[src/rtl/seg7_capture.sv]
// seg7_capture: recovers a 4-digit hex value from a multiplexed 7-segment display bus.
// Optional feature: define SEG7_CAP_ERR_EN to flag undecodable segment patterns on seg_err.
module seg7_capture #(
    parameter int unsigned STABLE_CYCLES  = 4,
    parameter bit          SEG_ACTIVE_LOW = 1'b1,
    parameter bit          AN_ACTIVE_LOW  = 1'b1
) (
    input  logic        clk,
    input  logic        rst_n,
    input  logic [6:0]  seg7_7bit,
    input  logic [3:0]  seg7_an,
    input  logic        seg7_dp,
    output logic [15:0] value,
    output logic [3:0]  dp_mask,
    output logic [3:0]  blank_mask,
    output logic        frame_valid,
    output logic        frame_changed,
    output logic        seg_err
);

    localparam int unsigned CNT_W  = 8;
    localparam int unsigned DIG_N  = 4;
    localparam int unsigned NIB_W  = 4;
    localparam int unsigned SEG_W  = 7;

    // Active-high segment pattern -> {blank, nibble}; unknown patterns give nibble 0, not blank.
    function automatic logic [NIB_W:0] seg_decode(input logic [SEG_W-1:0] s);
        case (s)
            7'h3F:   return 5'h00;
            7'h06:   return 5'h01;
            7'h5B:   return 5'h02;
            7'h4F:   return 5'h03;
            7'h66:   return 5'h04;
            7'h6D:   return 5'h05;
            7'h7D:   return 5'h06;
            7'h07:   return 5'h07;
            7'h7F:   return 5'h08;
            7'h6F:   return 5'h09;
            7'h77:   return 5'h0A;
            7'h7C:   return 5'h0B;
            7'h39:   return 5'h0C;
            7'h5E:   return 5'h0D;
            7'h79:   return 5'h0E;
            7'h71:   return 5'h0F;
            7'h00:   return 5'h10;
            default: return 5'h00;
        endcase
    endfunction

`ifdef SEG7_CAP_ERR_EN
    // True for every pattern the decoder recognises, including the blank digit.
    function automatic logic seg_known(input logic [SEG_W-1:0] s);
        case (s)
            7'h3F, 7'h06, 7'h5B, 7'h4F, 7'h66, 7'h6D, 7'h7D, 7'h07,
            7'h7F, 7'h6F, 7'h77, 7'h7C, 7'h39, 7'h5E, 7'h79, 7'h71,
            7'h00:   return 1'b1;
            default: return 1'b0;
        endcase
    endfunction
`endif

    // Raw input register and the previous registered sample
    logic [3:0]       an_q, prev_an_q;
    logic [SEG_W-1:0] seg_q, prev_seg_q;
    logic             dp_q, prev_dp_q;

    // Dwell tracking
    logic [CNT_W-1:0] cnt_q, cnt_d;

    // Staging and frame state
    logic [DIG_N-1:0][NIB_W-1:0] stage_nib_q, stage_nib_d;
    logic [DIG_N-1:0] stage_dp_q, stage_dp_d;
    logic [DIG_N-1:0] stage_blank_q, stage_blank_d;
    logic [DIG_N-1:0] seen_q, seen_d;
    logic             done_q, done_d;
    logic             has_frame_q, has_frame_d;

    // Output registers
    logic [15:0]      value_q, value_d;
    logic [DIG_N-1:0] dp_mask_q, dp_mask_d;
    logic [DIG_N-1:0] blank_mask_q, blank_mask_d;
    logic             fv_q, fv_d;
    logic             fc_q, fc_d;

    // Normalised (active-high) view of the registered sample
    logic [3:0]       an_n;
    logic [SEG_W-1:0] seg_n;
    logic             dp_n;
    logic             onehot;
    logic             same;
    logic             capture;
    logic [1:0]       dig;
    logic [NIB_W:0]   dec;

    assign an_n  = AN_ACTIVE_LOW  ? ~an_q  : an_q;
    assign seg_n = SEG_ACTIVE_LOW ? ~seg_q : seg_q;
    assign dp_n  = SEG_ACTIVE_LOW ? ~dp_q  : dp_q;

    assign onehot  = (an_n != 4'b0000) && ((an_n & (an_n - 4'd1)) == 4'b0000);
    assign same    = ({an_q, seg_q, dp_q} == {prev_an_q, prev_seg_q, prev_dp_q});
    assign capture = onehot && same && (cnt_q == CNT_W'(STABLE_CYCLES - 2));
    assign dec     = seg_decode(seg_n);

    // Selected digit index from the one-hot anode
    always_comb begin
        dig = 2'd0;
        for (int i = 0; i < int'(DIG_N); i++) begin
            if (an_n[i]) dig = 2'(i);
        end
    end

    // Stability counter: saturating count of identical eligible samples
    always_comb begin
        cnt_d = '0;
        if (onehot && same) begin
            if (cnt_q < CNT_W'(STABLE_CYCLES)) cnt_d = cnt_q + CNT_W'(1);
            else                               cnt_d = cnt_q;
        end
    end

    // Staging, frame completion and output update
    always_comb begin
        stage_nib_d   = stage_nib_q;
        stage_dp_d    = stage_dp_q;
        stage_blank_d = stage_blank_q;
        seen_d        = done_q ? '0 : seen_q;
        done_d        = 1'b0;
        has_frame_d   = has_frame_q;
        value_d       = value_q;
        dp_mask_d     = dp_mask_q;
        blank_mask_d  = blank_mask_q;
        fv_d          = 1'b0;
        fc_d          = 1'b0;

        if (done_q) begin
            value_d      = stage_nib_q;
            dp_mask_d    = stage_dp_q;
            blank_mask_d = stage_blank_q;
            fv_d         = 1'b1;
            fc_d         = has_frame_q && ((stage_nib_q != value_q) || (stage_dp_q != dp_mask_q));
            has_frame_d  = 1'b1;
        end

        // A capture on the completion cycle starts the next frame since seen was cleared above
        if (capture) begin
            stage_nib_d[dig]   = dec[NIB_W-1:0];
            stage_dp_d[dig]    = dp_n;
            stage_blank_d[dig] = dec[NIB_W];
            seen_d[dig]        = 1'b1;
            done_d             = (seen_d == 4'b1111);
        end
    end

    // State registers with synchronous active-low reset
    always_ff @(posedge clk) begin
        if (!rst_n) begin
            an_q          <= '0;
            seg_q         <= '0;
            dp_q          <= 1'b0;
            prev_an_q     <= '0;
            prev_seg_q    <= '0;
            prev_dp_q     <= 1'b0;
            cnt_q         <= '0;
            stage_nib_q   <= '0;
            stage_dp_q    <= '0;
            stage_blank_q <= '0;
            seen_q        <= '0;
            done_q        <= 1'b0;
            has_frame_q   <= 1'b0;
            value_q       <= '0;
            dp_mask_q     <= '0;
            blank_mask_q  <= '0;
            fv_q          <= 1'b0;
            fc_q          <= 1'b0;
        end else begin
            an_q          <= seg7_an;
            seg_q         <= seg7_7bit;
            dp_q          <= seg7_dp;
            prev_an_q     <= an_q;
            prev_seg_q    <= seg_q;
            prev_dp_q     <= dp_q;
            cnt_q         <= cnt_d;
            stage_nib_q   <= stage_nib_d;
            stage_dp_q    <= stage_dp_d;
            stage_blank_q <= stage_blank_d;
            seen_q        <= seen_d;
            done_q        <= done_d;
            has_frame_q   <= has_frame_d;
            value_q       <= value_d;
            dp_mask_q     <= dp_mask_d;
            blank_mask_q  <= blank_mask_d;
            fv_q          <= fv_d;
            fc_q          <= fc_d;
        end
    end

`ifdef SEG7_CAP_ERR_EN
    logic err_q, err_d;

    // Sticky error on capture of an unrecognised pattern
    always_comb begin
        err_d = err_q | (capture & ~seg_known(seg_n));
    end

    // Error flag register
    always_ff @(posedge clk) begin
        if (!rst_n) err_q <= 1'b0;
        else        err_q <= err_d;
    end

    assign seg_err = err_q;
`else
    assign seg_err = 1'b0;
`endif

    assign value         = value_q;
    assign dp_mask       = dp_mask_q;
    assign blank_mask    = blank_mask_q;
    assign frame_valid   = fv_q;
    assign frame_changed = fc_q;

endmodule
[config.mk]
export PLATFORM = ihp-sg13g2
export DESIGN_NAME = seg7_capture
export DESIGN_NICKNAME = d
export VERILOG_FILES = /design/src/rtl/seg7_capture.sv
export SDC_FILE = /design/constraint.sdc
export NUM_CORES = 1
export LEC_CHECK = 0
export BUFFER_PORTS_ARGS = -buffer_cell sg13g2_buf_2
export CORE_MARGIN = 18
export CORE_UTILIZATION = 42
export CTS_CLUSTER_DIAMETER = 200
export DETAILED_ROUTE_END_ITERATION = 10
export SYNTH_ARGS = -nofsm -noshare
export SYNTH_HDL_FRONTEND = slang
export SYNTH_SLANG_ARGS = --single-unit
[constraint.sdc]
create_clock -name clk -period 3.3 [get_ports clk]
set_clock_uncertainty 0.1 [all_clocks]
set_input_delay 0.66 -clock clk [delete_from_list [all_inputs] [get_ports clk]]
set_output_delay 0.66 -clock clk [all_outputs]
set_load 0.05 [all_outputs]
==> results of run 1 <==
==> synth_stat cells (all sizes together) <==
cell type	count
o21ai	28
nand4	6
and2	28
or4	4
a21o	1
dfrbpq	88
nand2	40
and3	2
tielo	1
or2	4
nand3	36
a22oi	6
a221oi	2
nor3	8
a21oi	32
nand2b	49
or3	1
xor2	11
nor4	15
xnor2	18
buf	30
nor2b	3
nor2	15
tiehi	1
inv	10
==> per-stage QoR <==
stage	setup slack, ns	utilization (%)	power, mW	hold WS, ns	instance area (um^2)
3_5_place_dp	1.397	48.24	1.552	0.1675	8578
5_1_grt	1.382	50.69	2.255	0.1824	9014
2_1_floorplan	1.828	-	1.536	0.1524	8275
6_report	1.492	50.69	2.178	0.1765	9014
4_1_cts	1.521	50.69	2.198	0.1783	9014
3_3_place_gp	1.438	48.24	1.550	0.1634	8578
==> final cells by class <==
| cell class | count | area (um^2) |
|---|---|---|
| clock buffer | 17 | 391.9 |
| clock inverter | 8 | 43.55 |
| fill | 1058 | 8767 |
| inverter | 10 | 54.43 |
| multi-input combinational | 309 | 2974 |
| sequential | 88 | 4311 |
| tie | 89 | 645.9 |
| timing repair buffer | 72 | 593.3 |
==> registers in the layout, summed over array words and instances, names as in the netlist, 7 cells and up <==
register / count
seg_q: 7
value: 16
cnt_q: 8
stage_nib_q: 16
prev_seg_q: 7
==> power groups by stage <==
stage / Sequential [mW] / Clock (mW) / Combinational [mW]
5_1_grt: 1.46 / 0.706 / 0.0872
4_1_cts: 1.46 / 0.662 / 0.0751
3_3_place_gp: 1.48 / 0 / 0.0732
6_report: 1.46 / 0.640 / 0.0769
2_1_floorplan: 1.47 / 0 / 0.0620
3_5_place_dp: 1.48 / 0 / 0.0748
==> cells by family (layout without fill, tap and decap cells) <==
kind of cell / Yosys count / in the layout
flops: 88 / 88
buf+inv: 40 / 107
simple gates: 211 / 211
other cells: 2 / 89
xor+xnor: 29 / 29
compound gates: 69 / 69
==> per-layer routing <==
metal	up-vias	track usage, %
Metal1	1772	-
Metal2	1432	15.98
Metal3	75	9.716
Metal4	4	0.4857
Metal5	-	0
==> critical path: cells and delay by family (launching register included) <==
kind / cells / cell delay (ns)
compound gates: 1 / 0.16
flops: 1 / 0.25
simple gates: 5 / 1.16
==> final timing paths <==
path	startpoint	slack (ns)	endpoint	depth (start not counted)
setup / recovery	seg_q[2]$_SDFF_PN0_	1.49	stage_nib_q[4]$_SDFFE_PN0P_	6
hold / removal	cnt_q[3]$_SDFFE_PN0N_	0.18	cnt_q[3]$_SDFFE_PN0N_	1
setup reg to reg	seg_q[2]$_SDFF_PN0_	1.49	stage_nib_q[4]$_SDFFE_PN0P_	6
hold reg to reg	cnt_q[3]$_SDFFE_PN0N_	0.18	cnt_q[3]$_SDFFE_PN0N_	1
==> cells in the final DEF (no fill, tap or decap) <==
master	netlist	final
or2_1	4	4
a221oi_1	2	2
buf_4	0	1
a21o_1	1	1
tielo	1	1
nand3_1	36	36
nor4_2	1	1
buf_1	26	33
nor2b_1	3	3
buf_2	1	39
a21oi_1	32	32
and2_1	28	28
xor2_1	11	11
a22oi_1	6	6
nor4_1	14	14
tiehi	1	88
nand2b_1	48	48
nor3_1	8	8
nor2_1	15	15
dfrbpq_1	88	88
o21ai_1	28	28
or4_1	4	4
or3_1	1	1
buf_8	2	16
inv_1	10	18
nand2b_2	1	1
nand2_1	40	40
and3_1	2	2
xnor2_1	18	18
nand4_1	6	6
==> results.md, run 1 <==
* Status: finished with violations
* Failing checks: max-fanout violations
* Clock buffer depth at 2
* Cells after Synth at 439
* Worst path cell trace: nand2b_1, nand4_1, or4_1, nor4_2, nand4_1, o21ai_1
* Initial core utilization at 42.99%
* Max-fanout violation count at 1
* Pwr dens at 241.7 nW/um^2
* Largest family of logic cells by synthesized area: simple AND/OR/NAND/NOR gates
* CTS Hold Buffers Added at 0
* Switching share of power at 14.88%
* Mux contribution to synthesized area at 0%
* Unrepaired setup endpoints after global routing: no
* Max_slew headroom at 82.15%
* Via count at 3283
* Antenna cells at 0
* CP max stage delay at 0.36 ns
* Final TNS setup at 0 ns
* Startpoint Class: flop
* NumNets Final at 601
* XOR/XNOR share of the synthesized area at 5.507%
* Slew Limit Fails at 0
* GP Congestion at 0.4718
* Grt ovf at 0
* Nature of the critical path endpoint: flop
* Final Non-Filler Cells at 593
* DRC viols at 0
* Detail Placement HPWL at 10.01 mm
* Die width at 170.9 um
* Final wirelength at 12.78 mm
* DIE AREA at 29210 um^2
* Routed len/inst at 21.55 um
* Switching Power at 324.2 uW
* Max IR drop VDD at 2.918 mV
* TritonCTS clock tree: built
* Metal3 wire length at 5.399 mm
* Ports at 41
* H-tree depth at 4
* P_int at 1.854 mW
* Largest net degree at the start of global routing at 17
* I/O Buffers at 39
* Taps Inserted at 0
* Total track usage at 6.356%
* Maxcap violations at 0
* CORE AREA at 17780 um^2
* Slew @ Worst Pin at 0.4477 ns
* Final period util at 54.80%
* Inst Count DP at 568
* Critical path's most frequent cell: nand4_1
* Final worst path period need at 1.808 ns
* Combinational power share at 3.5%
* Clock power share at 29.4%
* Vias in the first global route at 3339
* Yosys warnings at 1
* Slowest library cell on the worst path: nand4_1
* Share of layout cells above drive strength 1 at 9.781%
* Mapped Area at 7644 um^2
* Post-synthesis simple-gate area fraction at 24.88%
* Routed Antenna Nets at 0
* Detailed router's first-iteration violation count at 159
* Leakage at 577.6 nW
* Number of library cell types mapped by synthesis at 30
* DRT Metal2 WL at 6.783 mm
* Post-CTS sizing at 0
* Clock slew seen by the registers of the worst setup and hold paths at 0.03 ns
* Die Height at 170.9 um
* Via-per-instance ratio at 5.536
* First-pass GRT wire length at 21.02 mm
* Clock Sinks at 88
* Area leader, netlist: dfrbpq_1
* Ranking of synthesized cells by area: dfrbpq_1 56%, nand2b_1 5.7%, nand3_1 4.3%
* Area delta synth->final at 17.92%
* Drt first pass iters at 4
* Worst-skew pair later-pin latency at 0.33 ns
* Syn Area/Cell at 17.41 um^2
* Root buffer cell: buf_4
* Setup bufs post-CTS at 0
* CP required at 3.39 ns
* Max Clock Freq at 553.0 MHz
* Critical path class: flop to flop
* Rows at 35
* Seq pwr share at 67.1%
* Hold WC Path Type: flop to flop
* FF+latch count, synth at 88
* Post-synth top area share at 56.40%
* Metal4 wire length at 562 um
* Sequential element share of the synthesized area at 56.40%
* Final hold violations at 0
* TritonCTS Buffers at 17
* Critical Path AT at 1.89 ns
* Initial antenna violation count at 0
* Crit-path max FO at 6
* Final number of setup-violating endpoints at 0
* Max Used Layer: Metal5
* Compound-Gate Fraction of Synth Area at 8.519%
(Power assumes the default switching activity.)
==> run 2, diff against run 1 <==
==> constraint.sdc (replaced) <==
create_clock -name clk -period 1.7 [get_ports clk]
set_clock_uncertainty 0.1 [all_clocks]
set_input_delay 0.34 -clock clk [delete_from_list [all_inputs] [get_ports clk]]
set_output_delay 0.34 -clock clk [all_outputs]
set_load 0.05 [all_outputs]
==> run 2 against run 1 <==
Compared with the run above:
- the flow still finishes with violations (max-fanout violations)
- sequential share of layout area shrank 0.41 points
- non-clock buffer count is 7 higher
- via count down 0.88%
- largest power group unchanged
==> results.md, run 2 (synthesis results as in run 1) <==
* Initial antenna violation count at 0 (unchanged)
* Detail Placement HPWL at 10.19 mm (was 10.01 mm)
* GR Util Metal4 at 0.2507% (was 0.4857%)
* Slew Limit Fails at 0 (unchanged)
* Drt first pass iters at 4 (unchanged)
* I/O Buffers at 39 (unchanged)
* Routed len/inst at 21.92 um (was 21.55 um)
* GP Congestion at 0.4859 (was 0.4718)
* Taps Inserted at 0 (unchanged)
* Clock Sinks at 88 (unchanged)
* First-pass GRT wire length at 21.60 mm (was 21.02 mm)
* Detailed router's first-iteration violation count at 177 (was 159)
* Switching Power at 650.6 uW (was 324.2 uW)
* Die width at 170.9 um (unchanged)
* Max Clock Freq at 639.3 MHz (was 553.0 MHz)
* Startpoint Class: flop (unchanged)
* Routing usage on Metal3 at 9.837% (was 9.716%)
* FILL cells at 1032 (was 1058)
* Most frequent cells in the layout: 88 x dfrbpq_1, 88 x tiehi, 48 x nand2b_1, 44 x buf_2, 40 x nand2_1 (was 88 x dfrbpq_1, 88 x tiehi, 48 x nand2b_1, 40 x nand2_1, 39 x buf_2)
* Final TNS setup at 0 ns (unchanged)
* Final number of setup-violating endpoints at 0 (unchanged)
* TritonCTS clock tree: built (unchanged)
* Metal4 wire length at 406 um (was 562 um)
* Pwr dens at 467.8 nW/um^2 (was 241.7 nW/um^2)
* Pre-CTS WS at 0.06667 ns (was 1.397 ns)
* NumNets Final at 608 (was 601)
* Ports at 41 (unchanged)
* P_int at 3.602 mW (was 1.854 mW)
* Grt ovf at 0 (unchanged)
* Multi-input logic area at 2985 um^2 (was 2974 um^2)
* Max_slew headroom at 88.30% (was 82.15%)
* Worst Slack Setup Final at 0.1358 ns (was 1.492 ns)
* Initial core utilization at 42.99% (unchanged)
* Area delta synth->final at 18.94% (was 17.92%)
* Max IR drop VDD at 8.913 mV (was 2.918 mV)
* Vias in the first global route at 3299 (was 3339)
* Fin Hold WS at 0.05492 ns (was 0.1765 ns)
* Slew @ Worst Pin at 0.2934 ns (was 0.4477 ns)
* Share of layout cells above drive strength 1 at 10.83% (was 9.781%)
* Crit-path max FO at 7 (was 6)
* Nature of the critical path endpoint: flop (unchanged)
* Final Non-Filler Cells at 600 (was 593)
* Unrepaired setup endpoints after global routing: yes (was no)
* Via-per-instance ratio at 5.423 (was 5.536)
* Clock power share at 29.6% (was 29.4%)
* Leakage at 581.1 nW (was 577.6 nW)
* Total track usage at 6.582% (was 6.356%)
* Root buffer cell: buf_4 (unchanged)
* GR peak layer: Metal2 (unchanged)
* Inst Count DP at 573 (was 568)
* H-tree depth at 4 (unchanged)
* Combinational power share at 3.7% (was 3.5%)
* Critical path class: flop to flop (unchanged)
* Final wirelength at 13.15 mm (was 12.78 mm)
* Reg2reg setup slack at 0.14 ns (was 1.49 ns)
* Max-fanout violation count at 1 (unchanged)
* DIE AREA at 29210 um^2 (unchanged)
* Final Power at 4.253 mW (was 2.178 mW)
* Rows at 35 (unchanged)
* TritonCTS Buffers at 17 (unchanged)
* Reg area at 4311 um^2 (unchanged)
* Largest net degree at the start of global routing at 17 (unchanged)
* Antenna cells at 0 (unchanged)
* Final period util at 92.01% (was 54.80%)
* Metal2 usage at 17.09% (was 15.98%)
* DRC viols at 0 (unchanged)
* Metal3 wire length at 5.528 mm (was 5.399 mm)
* Die Height at 170.9 um (unchanged)
* Worst-skew pair later-pin latency at 0.33 ns (about the same)
* Routed Antenna Nets at 0 (unchanged)
* Clock slew seen by the registers of the worst setup and hold paths at 0.04 ns (was 0.03 ns)
* DRT Metal2 WL at 7.217 mm (was 6.783 mm)
* Clock buffer depth at 2 (unchanged)
* Failing checks: max-fanout violations (unchanged)
* CP required at 1.80 ns (was 3.39 ns)
* Status: finished with violations (unchanged)
* CORE AREA at 17780 um^2 (unchanged)
* Maxcap violations at 0 (unchanged)
* Hold WC Path Type: input pin to flop (was flop to flop)
* Via count at 3254 (was 3283)
* Seq pwr share at 66.7% (was 67.1%)
* Critical Path AT at 1.67 ns (was 1.89 ns)
* Final hold violations at 0 (unchanged)
* Final worst path period need at 1.564 ns (was 1.808 ns)
* Switching share of power at 15.30% (was 14.88%)
## run 2: cell types whose count changed in the layout (fill, tap and decap cells not counted), sizes merged
| cell | change |
|---|---|
| buf | +7 |
## run 2: path summary, 6_finish.rpt
| kind | start | endpoint | cells past startpoint |
|---|---|---|---|
| max | seg_q[1]$_SDFF_PN0_ | stage_nib_q[15]$_SDFFE_PN0P_ | 7 |
| min | seg7_7bit[0] | seg_q[0]$_SDFF_PN0_ | 2 |
| max reg2reg | seg_q[1]$_SDFF_PN0_ | stage_nib_q[15]$_SDFFE_PN0P_ | 7 |
| min reg2reg | cnt_q[6]$_SDFFE_PN0N_ | cnt_q[6]$_SDFFE_PN0N_ | 1 |
## run 2: per-stage QoR
step	cell area, um^2	util [%]
floorplan	8275	-
global placement	8620	48.48
detailed placement	8620	48.48
CTS	9056	50.93
global route	9092	51.13
finish	9092	51.13
## run 2: critical path: stages, from the launching register on
cell and delay (ns):
dfrbpq_1 0.24, nand2b_1 0.10, nand4_1 0.14, or4_1 0.27
nor4_2 0.21, buf_1 0.13, nand2_1 0.13, o21ai_1 0.11
## run 2: power by group through the flow
stage	Combinational, mW	Sequential (mW)	Clock (mW)
2_1_floorplan	0.120	2.86	0
3_3_place_gp	0.148	2.87	0
3_5_place_dp	0.151	2.87	0
4_1_cts	0.151	2.84	1.30
5_1_grt	0.180	2.84	1.39
6_report	0.158	2.84	1.26
## run 2: layout make-up
class / count / share of cell area [%]
clock buffer: 17 / 4.311
clock inverter: 8 / 0.4789
inverter: 10 / 0.5987
multi-input combinational: 309 / 32.83
sequential: 88 / 47.42
tie: 89 / 7.104
timing repair buffer: 79 / 7.264
## run 2: metal layers
metal	vias to the layer above	part of all wire [%]
Metal1	1780	-
Metal2	1408	55
Metal3	66	42
Metal4	0	3.1
Metal5	-	0
## run 2: repair_timing
action / CTS / global route
hold buffers: 0 / 0
resized for setup: 0 / 2
setup buffers: 0 / 2
setup endpoints to repair: 0 / 18
